### src/rtl/display_number_n.sv
// display_number_n: shows an unsigned binary value as NUM_DIGITS decimal
// glyphs at a fixed screen position. A serial double-dabble converter loads
// the value, and the result is committed to the display on a frame boundary.
// The module also handles leading-zero blanking, overflow saturation, blink
// and programmable colours. The file also holds the combinational digit
// glyph ROM.

module digit (
  input  logic [3:0]  number,
  input  logic [3:0]  row,
  output logic [11:0] pixels
);
  logic [6:0] seg;  // {g,f,e,d,c,b,a}

  // Seven-segment map per decimal digit; codes above 9 draw nothing
  always_comb begin
    case (number)
      4'd0:    seg = 7'h3F;
      4'd1:    seg = 7'h06;
      4'd2:    seg = 7'h5B;
      4'd3:    seg = 7'h4F;
      4'd4:    seg = 7'h66;
      4'd5:    seg = 7'h6D;
      4'd6:    seg = 7'h7D;
      4'd7:    seg = 7'h07;
      4'd8:    seg = 7'h7F;
      4'd9:    seg = 7'h6F;
      default: seg = 7'h00;
    endcase
  end

  // One 12-pixel glyph row; bit 11 is the leftmost column
  always_comb begin
    pixels = 12'h000;
    if (seg[0] && row >= 4'd1 && row <= 4'd2)  pixels = pixels | 12'h3FC;
    if (seg[1] && row >= 4'd1 && row <= 4'd7)  pixels = pixels | 12'h006;
    if (seg[2] && row >= 4'd8 && row <= 4'd14) pixels = pixels | 12'h006;
    if (seg[3] && row >= 4'd13 && row <= 4'd14) pixels = pixels | 12'h3FC;
    if (seg[4] && row >= 4'd8 && row <= 4'd14) pixels = pixels | 12'h600;
    if (seg[5] && row >= 4'd1 && row <= 4'd7)  pixels = pixels | 12'h600;
    if (seg[6] && row >= 4'd7 && row <= 4'd8)  pixels = pixels | 12'h3FC;
  end
endmodule

module display_number_n #(
  parameter int NUM_DIGITS   = 4,
  parameter int VALUE_W      = 14,
  parameter int X0           = 300,
  parameter int Y0           = 200,
  parameter int PITCH_LOG2   = 4,
  parameter int BLINK_FRAMES = 30
) (
  input  logic               clk,
  input  logic               rst,
  input  logic [9:0]         vga_col,
  input  logic [8:0]         vga_row,
  input  logic               frame_start,
  input  logic [VALUE_W-1:0] value_in,
  input  logic               value_valid,
  output logic               value_ready,
  input  logic               lz_blank,
  input  logic               blink_en,
  input  logic [11:0]        fg_color,
  input  logic [11:0]        bg_color,
  output logic               overflow,
  output logic               pixel_on,
  output logic [11:0]        pixel_data
);
  localparam int BCD_W = 4 * (NUM_DIGITS + 1);
  localparam int CNT_W = $clog2(VALUE_W + 1);
  localparam int BLK_W = $clog2(BLINK_FRAMES + 1);
  localparam logic [10:0] X_LO = 11'(X0);
  localparam logic [10:0] X_HI = 11'(X0 + (NUM_DIGITS << PITCH_LOG2));
  localparam logic [9:0]  Y_LO = 10'(Y0);
  localparam logic [9:0]  Y_HI = 10'(Y0 + 16);

  typedef enum logic [1:0] {IDLE, CONV, PEND} state_t;

  state_t                       state_reg;
  logic                         value_ready_reg;
  logic [VALUE_W-1:0]           bin_reg;
  logic [BCD_W-1:0]             bcd_reg;
  logic                         carry_reg;
  logic [CNT_W-1:0]             cnt_reg;
  logic [NUM_DIGITS-1:0][3:0]   shown_reg;     // index 0 = most significant
  logic                         shown_ovf_reg;
  logic [BLK_W-1:0]             blink_cnt_reg;
  logic                         blink_hidden_reg;
  logic                         pixel_on_reg;
  logic [11:0]                  pixel_data_reg;

  logic [BCD_W-1:0]             bcd_adj;
  logic [BCD_W-1:0]             bcd_next;
  logic                         carry_out;
  logic                         pend_ovf;
  logic [NUM_DIGITS-1:0][3:0]   pend_digits;

  // Double-dabble correction: add 3 to every nibble that is 5 or more
  genvar gi;
  generate
    for (gi = 0; gi < NUM_DIGITS + 1; gi++) begin : g_adj
      assign bcd_adj[4*gi +: 4] = (bcd_reg[4*gi +: 4] >= 4'd5) ?
                                  bcd_reg[4*gi +: 4] + 4'd3 : bcd_reg[4*gi +: 4];
    end
    // Pending digits in display order, saturated to 9s on overflow
    for (gi = 0; gi < NUM_DIGITS; gi++) begin : g_pend
      assign pend_digits[gi] = pend_ovf ? 4'd9 : bcd_reg[4*(NUM_DIGITS-1-gi) +: 4];
    end
  endgenerate

  assign bcd_next  = {bcd_adj[BCD_W-2:0], bin_reg[VALUE_W-1]};
  assign carry_out = bcd_adj[BCD_W-1];
  assign pend_ovf  = carry_reg | (bcd_reg[BCD_W-1 -: 4] != 4'd0);

  // Load / convert / wait-for-frame sequencer with frame-synchronous commit
  always_ff @(posedge clk or posedge rst) begin
    if (rst) begin
      state_reg       <= IDLE;
      value_ready_reg <= 1'b1;
      bin_reg         <= '0;
      bcd_reg         <= '0;
      carry_reg       <= 1'b0;
      cnt_reg         <= '0;
      shown_reg       <= '0;
      shown_ovf_reg   <= 1'b0;
    end else begin
      case (state_reg)
        IDLE: begin
          if (value_valid) begin
            bin_reg         <= value_in;
            bcd_reg         <= '0;
            carry_reg       <= 1'b0;
            cnt_reg         <= '0;
            state_reg       <= CONV;
            value_ready_reg <= 1'b0;
          end
        end
        CONV: begin
          bcd_reg   <= bcd_next;
          bin_reg   <= bin_reg << 1;
          carry_reg <= carry_reg | carry_out;
          cnt_reg   <= cnt_reg + 1'b1;
          if (cnt_reg == CNT_W'(VALUE_W - 1)) state_reg <= PEND;
        end
        PEND: begin
          if (frame_start) begin
            shown_reg       <= pend_digits;
            shown_ovf_reg   <= pend_ovf;
            state_reg       <= IDLE;
            value_ready_reg <= 1'b1;
          end
        end
        default: begin
          state_reg       <= IDLE;
          value_ready_reg <= 1'b1;
        end
      endcase
    end
  end

  // Blink phase: toggles every BLINK_FRAMES frame pulses while enabled
  always_ff @(posedge clk or posedge rst) begin
    if (rst) begin
      blink_cnt_reg    <= '0;
      blink_hidden_reg <= 1'b0;
    end else if (!blink_en) begin
      blink_cnt_reg    <= '0;
      blink_hidden_reg <= 1'b0;
    end else if (frame_start) begin
      if (blink_cnt_reg == BLK_W'(BLINK_FRAMES - 1)) begin
        blink_cnt_reg    <= '0;
        blink_hidden_reg <= ~blink_hidden_reg;
      end else begin
        blink_cnt_reg <= blink_cnt_reg + 1'b1;
      end
    end
  end

  logic [10:0]           col_ext;
  logic [10:0]           rel_col;
  logic [10:0]           idx_full;
  logic [9:0]            row_ext;
  logic                  in_box;
  logic [PITCH_LOG2-1:0] glyph_col;
  logic [3:0]            glyph_col4;
  logic [3:0]            rom_row;
  logic [3:0]            cur_digit;
  logic                  cur_blank;
  logic [NUM_DIGITS-1:0] blank;
  logic                  zero_run;
  logic                  glyph_bit;
  logic                  glyph_on;
  logic [11:0]           rom_bits;

  // Pixel geometry, digit selection and leading-zero blanking
  always_comb begin
    col_ext    = {1'b0, vga_col};
    row_ext    = {1'b0, vga_row};
    in_box     = (col_ext >= X_LO) && (col_ext < X_HI) &&
                 (row_ext >= Y_LO) && (row_ext < Y_HI);
    rel_col    = col_ext - X_LO;
    idx_full   = rel_col >> PITCH_LOG2;
    glyph_col  = rel_col[PITCH_LOG2-1:0];
    glyph_col4 = 4'(glyph_col);
    rom_row    = 4'(row_ext - Y_LO);
    zero_run   = 1'b1;
    blank      = '0;
    for (int i = 0; i < NUM_DIGITS; i++) begin
      zero_run = zero_run & (shown_reg[i] == 4'd0);
      if (i != NUM_DIGITS - 1) blank[i] = lz_blank & ~shown_ovf_reg & zero_run;
    end
    cur_digit = 4'd0;
    cur_blank = 1'b0;
    for (int i = 0; i < NUM_DIGITS; i++) begin
      if (idx_full == 11'(i)) begin
        cur_digit = shown_reg[i];
        cur_blank = blank[i];
      end
    end
    glyph_bit = 1'b0;
    if (32'(glyph_col) < 32'd12) glyph_bit = rom_bits[4'd11 - glyph_col4];
    glyph_on = in_box && !cur_blank && !(blink_en && blink_hidden_reg) && glyph_bit;
  end

  digit u_digit (
    .number (cur_digit),
    .row    (rom_row),
    .pixels (rom_bits)
  );

  // Registered pixel output, one cycle behind vga_col/vga_row
  always_ff @(posedge clk or posedge rst) begin
    if (rst) begin
      pixel_on_reg   <= 1'b0;
      pixel_data_reg <= 12'h000;
    end else begin
      pixel_on_reg   <= in_box;
      pixel_data_reg <= in_box ? (glyph_on ? fg_color : bg_color) : 12'h000;
    end
  end

  assign value_ready = value_ready_reg;
  assign overflow    = shown_ovf_reg;
  assign pixel_on    = pixel_on_reg;
  assign pixel_data  = pixel_data_reg;
endmodule

### config.mk
export PLATFORM = asap7
export DESIGN_NAME = display_number_n
export DESIGN_NICKNAME = d
export VERILOG_FILES = /design/src/rtl/display_number_n.sv
export SDC_FILE = /design/constraint.sdc
export NUM_CORES = 1
export LEC_CHECK = 0
export ABC_AREA = 1
export BUFFER_PORTS_ARGS = -buffer_cell BUFx2_ASAP7_75t_R
export CORE_AREA = 1.2 1.2 14.2 14.4
export CORNER = BC
export DETAILED_ROUTE_END_ITERATION = 7
export DIE_AREA = 0 0 15.4 15.6
export GPL_TIMING_DRIVEN = 0
export HOLD_SLACK_MARGIN = 12.0
export PLACE_DENSITY = 0.72
export SKIP_LAST_GASP = 1
export SLEW_MARGIN = 10
export SYNTH_ARGS = -nofsm -noshare
export SYNTH_HDL_FRONTEND = slang
export SYNTH_SLANG_ARGS = --single-unit
### constraint.sdc
# times in ps, capacitances in fF
create_clock -name clk -period 300 [get_ports clk]
set_clock_uncertainty 10 [all_clocks]
set_input_delay 0 -clock clk [delete_from_list [all_inputs] [get_ports clk]]
set_output_delay 0 -clock clk [all_outputs]
set_load 5 [all_outputs]
; Word level (Yosys, flattened, before mapping)
; Memories as Yosys holds them, arrays and structs flattened.
; Index checks and enable logic that the tools add are counted.
[word_totals]
memories = 1
input_bits = 63
ram_bits = 0
elab_cells = 152
rom_bits = 112
latch_bits = 0
ff_bits = 78
[op_classes]
shift = 0
muxes = 49
n_reduce_logical = 35
add_sub_neg = 10
magnitude_cmp = 19
n_bitwise = 11
mul = 0
n_eq_ne = 12
n_div = 0
[mem_list]
columns = memory, words, word_bits, rd, rd_clocked_by_memory_dff, wr, line
row1 = (name not given), 16, 7, 1, 0, 0, 17  ; case (number)
[op_table]
columns = op, count
row1 = 4-bit two-way mux, 14
row2 = 20-bit one-hot mux with 2 select lines, 1
row3 = 10-bit two-way mux, 3
row4 = 14-bit one-hot mux with 2 select lines, 1
row5 = 4-bit by 3-bit >= comparator with 1-bit output (second input constant), 6
row6 = 12-bit two-way mux, 2
row7 = 11-bit two-way mux, 2
row8 = 1-bit logical AND, 21
row9 = 4-bit by 2-bit adder with 4-bit output (second input constant), 5
row10 = 20-bit two-way mux, 1
row11 = 5-bit two-way mux, 3
row12 = 7-bit by 2-bit == test with 1-bit output (second input constant), 2
row13 = 14-bit two-way mux, 1
row14 = 4-bit logical NOT, 3
row15 = 11-bit logical NOT, 1
row16 = 1-bit two-way mux, 11
row17 = 10-bit by 9-bit subtractor with 11-bit output (second input constant), 1
row18 = 10-bit by 9-bit >= comparator with 1-bit output (second input constant), 1
row19 = 10-bit by 9-bit less-than comparator with 1-bit output (second input constant), 1
row20 = 9-bit by 8-bit >= comparator with 1-bit output (second input constant), 1
row21 = 9-bit by 8-bit less-than comparator with 1-bit output (second input constant), 1
row22 = 4-bit >= comparator (second input constant), 2
row23 = 4-bit <= comparator (second input constant), 2
row24 = 2-bit inequality test (second input constant), 4
row25 = 31 further kinds, 46

; Logic depth before layout (Yosys ltp)
; Gate-level depths: netlist (run 1).
; An unclocked memory read counts as a cell.
[logic_depth]
word_depth = 22
ltp_mapped = 20
ltp_nobuf = 18

; Hierarchy
; A second synthesis (run 1) with hierarchy kept.
[hier_totals]
hier_cells = 580
hier_area_um2 = 77.741
[by_module_without_submodules]
columns = module, seq_area_each_um2, n_inst, cells_per_inst, area_per_inst_um2
row1 = display_number_n, 29.568, 1, 516, 72.084
row2 = digit, 0.000, 1, 64, 5.657

; Least setup slack after synthesis (run 1)
; OpenSTA, ideal clock, no wires.
[synth_timing]
path_type = input to register
start = input port vga_col[2]
end = register pixel_data_reg[10], in the netlist pixel_data[10]
path_buffers = 2
setup_ps = 14.8
stages = 19
arrival_time_ps = 283.2
slack_ps = -8.0
cell_sequence = BUFx4f > AOI21x1 > NOR2x2 > OAI21x1 > NOR2x2 > NAND2x2 > NOR2x2 > NAND2x1 > NAND2x1 > NOR2x1 > AOI21x1 > AOI21x1 > INVx1 > NAND2x1 > NAND2x1 > AOI21x1 > BUFx12f > NAND2x2 > NAND2x2
[synth_via]
elab_chain_len = 22
[synth_lines]
columns = item, line
row1 = from (decl), 55  ; input logic [9:0] vga_col,
row2 = 10-bit by 9-bit subtractor with 11-bit output, 201  ; rel_col = col_ext - X_LO;
row3 = 11-bit logical NOT, 215  ; if (idx_full == 11'(i)) begin
row4 = 4-bit two-way mux (4 in a row), 215
row5 = memory read 16 x 7 bit, --
row6 = 1-bit logical AND (2 in a row), 35  ; if (seg[0] && row >= 4'd1 && row <= 4'd2) pixels = pixels | 12'h3FC;
row7 = 10-bit two-way mux, 35
row8 = 3-bit two-way mux, 36  ; if (seg[1] && row >= 4'd1 && row <= 4'd7) pixels = pixels | 12'h006;
row9 = 3-bit two-way mux, 37  ; if (seg[2] && row >= 4'd8 && row <= 4'd14) pixels = pixels | 12'h006;
row10 = (+2 left out), --
row11 = 11-bit two-way mux, 40  ; if (seg[5] && row >= 4'd1 && row <= 4'd7) pixels = pixels | 12'h600;
row12 = 10-bit two-way mux, 41  ; if (seg[6] && row >= 4'd7 && row <= 4'd8) pixels = pixels | 12'h3FC;
row13 = 1-bit binary-select mux with 4-bit select, 221  ; if (32'(glyph_col) < 32'd12) glyph_bit = rom_bits[4'd11 - glyph_col4];
row14 = 1-bit two-way mux (not written as such), 221
row15 = 1-bit two-way mux, 221
row16 = 1-bit logical AND, 222  ; glyph_on = in_box && !cur_blank && !(blink_en && blink_hidden_reg) && glyph_bit;
row17 = 12-bit two-way mux, 238  ; pixel_data_reg <= in_box ? (glyph_on ? fg_color : bg_color) : 12'h000;
row18 = 12-bit two-way mux (*), 238
row19 = to (signal assigned), 238
row20 = to (decl), 90  ; logic [11:0] pixel_data_reg;
; Mark *: on every way between the ends. The rest lies on a longest branch, timed or not. The select of a mux whose other input is x is not followed.
; A chain may end at the register's enable or synchronous reset.

; Worst setup path in the final report (run 1)
[layout_timing]
start = input port vga_col[4]
end = register pixel_data_reg[9], in the netlist pixel_data[9]
; The elaborated chain is that of the path after synthesis.

==> results of run 1 <==
==> repair_timing <==
action	CTS	global route
setup buffers	0	1
gates resized for setup	0	1
hold buffers	173	35
setup endpoints to repair	0	12
endpoints found under the hold margin	127	12
==> power groups by stage <==
stage	sequential [mW]	clock, mW	combinational [mW]
4_1_cts	0.651	0.236	0.899
6_report	0.652	0.234	0.923
3_3_place_gp	0.660	0	0.744
5_1_grt	0.661	0.247	0.962
3_5_place_dp	0.661	0	0.766
2_1_floorplan	0.648	0	0.667
==> stage by stage <==
stage	setup WS [ps]	total power, mW	instance area, um2	hold WS (ps)	instances
after floorplan	-7.378	1.315	80.99	-9.009	668
after global placement	-39.92	1.404	89.26	4.890	839
after detailed placement	-44.50	1.428	89.91	4.467	841
after CTS	5.510	1.786	104.0	-23.48	1030
after global routing	0.1920	1.870	106.7	12.45	1066
final	6.985	1.808	106.7	12.62	1066
==> how the worst max path moves through the flow <==
| stage | slack [ps] | to |
|---|---|---|
| after global routing | 0.2 | pixel_data[10] |
| after global placement | -40 | pixel_data[3] |
| after floorplan | -7 | pixel_data[10] |
| after detailed placement | -45 | pixel_data[3] |
| after CTS | 6 | pixel_data[3] |
| final | 7 | pixel_data[9] |
==> worst min-delay path, cell delays in order <==
cell and delay, ps:
BUFx2 10, BUFx2 12, BUFx2 12, BUFx2 12, AND3x1 10, BUFx2 14, NAND2x2 9, NAND2x2 6
==> area by class of cell <==
type	instances	area (um2)
Timing Repair Buffer	286	21.36
Multi-Input combinational cell	372	40.77
Clock buffer	11	1.064
Tap cell	96	2.799
Clock inverter	5	0.4228
Tie cell	78	3.412
Sequential cell	78	29.57
Inverter	119	5.220
Buffer	21	2.100
Fill cell	790	60.55
==> cells in the final DEF, fill, tap and decap left out, types with 31 or more instances in the layout <==
cell         count
AND3x1          32
TIEHIx1         78
DFFASRHQNx1     78
BUFx2          301
NOR2x1          46
NAND2x1         49
INVx1          118
AO21x1          31
NAND2x2         35
==> per-layer routing <==
metal | track usage | wire [um] | vias up
M1 | - | - | 2594
M2 | 0.1783 | 629 | 3586
M3 | 0.2007 | 1000 | 324
M4 | 0.01412 | 110 | 52
M5 | 0.02690 | 52 | 0
M6 | 0 | 0 | 0
M7 | 0 | 0 | -
==> kinds of logic (layout without fill, tap and decap cells) <==
| group | Yosys count | count (layout) | share of synthesized area |
|---|---|---|---|
| AO/OA/AOI/OAI | 144 | 144 | 0.2048 |
| XOR/XNOR | 11 | 11 | 0.02278 |
| buffers and inverters | 140 | 442 | 0.09281 |
| flip-flops | 78 | 78 | 0.3818 |
| other | 1 | 78 | 0.0005648 |
| AND/OR/NAND/NOR | 217 | 217 | 0.2973 |
==> results.sh, run 1 <==
export IMPL_status="finished clean"
export IMPL_critPathMaxStageDelay_ps=27
export IMPL_die_y_um=15.60
export IMPL_max_slew_margin=0.7841
export IMPL_synth_top_area_cell="DFFASRHQNx1"
export IMPL_hp_start="bg_color[6]"
export IMPL_root_buffer="BUFx4"
export IMPL_rr_worst_depth=14
export IMPL_yosysMostFrequentCell="INVx1"
export IMPL_rr_endpoint="pixel_data[9]"
export IMPL_p_int_mw=1.093
export IMPL_worstSetupPathType="input pin to register"
export IMPL_dp_hpwl_um=1194
export IMPL_r2r_start="shown_reg[1]"
export IMPL_synthFlopType="DFFASRHQNx1"
export IMPL_fmax_mhz=3413
export IMPL_p_clk_frac=0.129
export IMPL_drt_pass1_iterations=4
export IMPL_ys_seq_elements=78
export IMPL_clk_latency_ps=49
export IMPL_dr_first_iter_drc_count=125
export IMPL_critPathArrivalTime_ps=318
export IMPL_grt_use_total=0.08726
export IMPL_hp_class="input pin to register"
export IMPL_num_rows=48
export IMPL_powerDensity_mw_per_mm2=16950
export IMPL_grt_first_pass_wirelength_um=2818
export IMPL_drv_slew=0
export IMPL_via_count=6556
export IMPL_cts_tree="built"
export IMPL_startpoint_type="input pin"
export IMPL_setup_viol=0
export IMPL_start_util=0.4630
export IMPL_core_um2=167.3
export IMPL_dieArea_um2=240.2
export IMPL_crit_path_top_delay_cell="BUFx12"
export IMPL_synthTopCellsByArea="DFFASRHQNx1 38%, INVx1 6.7%, NAND2x2 6.4%, NAND2x1 5.6%, NOR2x1 5.3%"
export IMPL_io_pins=78
export IMPL_fin_crit_sh=0.9767
export IMPL_worst_ep_required_time_ps=325
export IMPL_cellLeakagePower_nw=56.28
export IMPL_path_buf_inv=4
export IMPL_vdd_drop_max_mv=4.814
export IMPL_min_path_cells=8
export IMPL_hold_path_endpoint="pixel_data[6]"
export IMPL_viasPerCell=6.150
export IMPL_globalRouteOverflowTotal=0
export IMPL_num_antenna_cells=0
export IMPL_area_growth_syn_to_layout_pct=37.78
export IMPL_finalHoldViolations=0
export IMPL_port_buffers=75
export IMPL_finalSetupTns_ps=0
export IMPL_die_w_um=15.40
export IMPL_cts_buffers=9
export IMPL_crit_start="vga_col[4]"
export IMPL_grt_pass1_vias=6214
export IMPL_synth_cell_types=29
export IMPL_path_depth=18
export IMPL_clk_pin_slew_ps=20
export IMPL_wl_um=1793
export IMPL_drc=0
export IMPL_fin_crit_ps=293.0
export IMPL_seq_power_share=0.360
export IMPL_crit_fanout=10
export IMPL_cts_sinks=78
export IMPL_netSwitchingPower_uw=714.8
export IMPL_syn_inst=591
export IMPL_critPathTopFamily="compound AO/OA/AOI/OAI gates"
export IMPL_power_frac_comb=0.510
export IMPL_synth_seq_area_share=0.3818
export IMPL_ff2ff_setup_slack_ps=25
export IMPL_ant_nets=0
export IMPL_synth_async_reset_ratio=1.000
export IMPL_max_cap_violations=0
export IMPL_gp_congestion=0.5517
export IMPL_rsz0062_at_grt="no"
export IMPL_tightest_slew_ps=69.09
export IMPL_largest_reg_flops=20
export IMPL_fin_nets=1028
export IMPL_htreeDepth=3
export IMPL_worstSetupEndpointType="register"
export IMPL_final_util=0.6380
export IMPL_clock_path_buffers=2
export IMPL_synthTopCellsByCount="119 x INVx1, 78 x DFFASRHQNx1, 50 x NAND2x1, 47 x NOR2x1, 34 x NAND2x2"
export IMPL_synth_area_per_cell_um2=0.1310
export IMPL_switching_share=0.3953
export IMPL_drive_gt1_frac=0.4278
export IMPL_ys_warn_count=1
export IMPL_wl_per_cell_um=1.682
export IMPL_syn_cell_area_um2=77.45
export IMPL_yosys_area_top_type_share=0.3818
export IMPL_path_cells="BUFx2, AOI21x1, OAI21x1, NAND2x1, OAI21x1, BUFx6f, NOR3x1, NOR2x1, NAND2x1, AOI21x1, AOI21x1, INVx1, NAND2x1, NAND2x1, AOI21x1, BUFx12, NAND2x2, NAND2x2"
export IMPL_grt_max_degree=38
(Power assumes the default switching activity.)
==> run 2, diff against run 1 <==
GPL_TIMING_DRIVEN = unset   (was 0)
PLACE_DENSITY = 0.7   (was 0.72)
clock period = 375 ps   (was 300 ps; I/O delays follow)
==> results.sh, run 2 (same netlist as run 1, synthesis figures left out) <==
export IMPL_grtUsagem2=0.1937
export IMPL_finalSetupTns_ps=0
export IMPL_worstSetupPathType="input pin to register"
export IMPL_setup_viol=0
export IMPL_htreeDepth=3
export IMPL_drive_gt1_frac=0.4131
export IMPL_cts_buffers=9
export IMPL_worst_ep_required_time_ps=400
export IMPL_max_slew_margin=0.4572
export IMPL_core_um2=167.3
export IMPL_dp_cells=829
export IMPL_num_rows=48
export IMPL_powerDensity_mw_per_mm2=13520
export IMPL_port_buffers=77
export IMPL_path_common_cell="BUFx2"
export IMPL_grt_first_pass_wirelength_um=2837
export IMPL_fmax_mhz=2883
export IMPL_fin_crit_ps=346.8
export IMPL_grt_use_total=0.08826
export IMPL_viasPerCell=6.220
export IMPL_critPathMaxStageDelay_ps=55
export IMPL_startpoint_type="input pin"
export IMPL_dp_hpwl_um=1130
export IMPL_start_util=0.4630
export IMPL_max_cap_violations=0
export IMPL_gp_congestion=0.5330
export IMPL_rsz0062_at_grt="no"
export IMPL_globalRouteOverflowTotal=0
export IMPL_vdd_drop_max_mv=4.980
export IMPL_dieArea_um2=240.2
export IMPL_via_count=6500
export IMPL_wl_per_cell_um=1.662
export IMPL_stdcell_count=1045
export IMPL_largest_reg_flops=20
export IMPL_root_buffer="BUFx4"
export IMPL_cellLeakagePower_nw=55.84
export IMPL_crit_fanout=12
export IMPL_clock_path_buffers=2
export IMPL_drt_pass1_iterations=4
export IMPL_total_power_mw=1.410
export IMPL_clk_pin_slew_ps=19
export IMPL_fin_crit_sh=0.9249
export IMPL_hold_slack_ps=13.79
export IMPL_mostFrequentLayoutCells="278 x BUFx2, 118 x INVx1, 78 x DFFASRHQNx1, 78 x TIEHIx1, 50 x NAND2x1"
export IMPL_status="finished clean"
export IMPL_area_growth_syn_to_layout_pct=34.70
export IMPL_critPathArrivalTime_ps=372
export IMPL_layout_commonest_cell="BUFx2"
export IMPL_crit_path_top_delay_cell="OAI21x1"
export IMPL_m4_usage=0.01941
export IMPL_ant_nets=0
export IMPL_worstSetupEndpointType="register"
export IMPL_hp_class="input pin to register"
export IMPL_postPlaceCellArea_um2=88.17
export IMPL_io_pins=78
export IMPL_wl_um=1737
export IMPL_cts_tree="built"
export IMPL_num_antenna_cells=0
export IMPL_die_w_um=15.40
export IMPL_path_cells="BUFx2, AOI21x1, OAI21x1, OAI21x1, NOR2x2, NAND2x1, NAND2x1, NOR2x1, AOI21x1, AOI21x1, INVx1, NAND2x1, NAND2x1, AOI21x1, BUFx6f, NAND2x2, BUFx2, NAND2x2, BUFx2, BUFx2, BUFx2"
export IMPL_finalHoldViolations=0
export IMPL_tightest_slew_ps=173.7
export IMPL_final_area_um2=104.3
export IMPL_cts_setup_buffers=0
export IMPL_cts_sinks=78
export IMPL_die_y_um=15.60
export IMPL_grt_busiest_layer="M2"
export IMPL_fin_nets=1007
export IMPL_grt_use_m3=0.1885
export IMPL_drv_slew=0
export IMPL_drc=0
export IMPL_clk_latency_ps=49
export IMPL_grt_max_degree=45
export IMPL_grt_pass1_vias=6171
export IMPL_dr_first_iter_drc_count=122
run 2: final cells by class:
cell class	count	area, um2
tap	96	2.799
clock buffer	11	1.166
inverter	119	5.220
tie	78	3.412
sequential	78	29.57
timing repair buffer	286	21.10
multi-input combinational	372	40.65
fill	800	62.94
clock inverter	5	0.4082
run 2: report_power, final:
part | internal (mW) | total, mW | switching [mW]
logic | 0.356 | 0.692 | 0.336
registers | 0.421 | 0.523 | 0.102
clock network | 0.0803 | 0.196 | 0.115
total | 0.857 | 1.41 | 0.554
run 2: through the flow:
stage / setup WS, ps / utilization
after global routing: 20.31 / 0.6237
after floorplan: 66.99 / -
after CTS: 40.09 / 0.6124
after detailed placement: 36.09 / 0.5271
after global placement: 40.97 / 0.5271
final: 28.15 / 0.6237
run 2: worst max-delay path, delay by kind of cell:
family | cells | cell delay (ps)
AO/OA/AOI/OAI | 6 | 144
buffers and inverters | 7 | 106
AND/OR/NAND/NOR | 8 | 104
run 2: what timing repair did:
action / 4_1_cts / 5_1_grt
hold buffers: 174 / 26
resized for setup: 0 / 0
setup endpoints to repair: 0 / 0
endpoints found under the hold margin: 101 / 6
run 2: final timing paths:
path / startpoint / to / slack [ps] / depth (start not counted)
setup / recovery: vga_col[3] / pixel_data[2] / 28 / 21
hold / removal: fg_color[9] / pixel_data[9] / 14 / 8
setup reg to reg: shown_reg[1] / pixel_data[2] / 55 / 18
hold reg to reg: bin_reg[4] / bin_reg[4] / 29 / 1
max in group asynchronous: rst / bcd_reg[6] / 249 / 9
min in group asynchronous: rst / value_ready / 29 / 9
run 2: per-layer routing:
layer  vias to the layer above  wire length (um)
M1                        2552                 -
M2                        3521               627
M3                         374               900
M4                          53               152
M5                           0                56
M6                           0                 0
M7                           -                 0
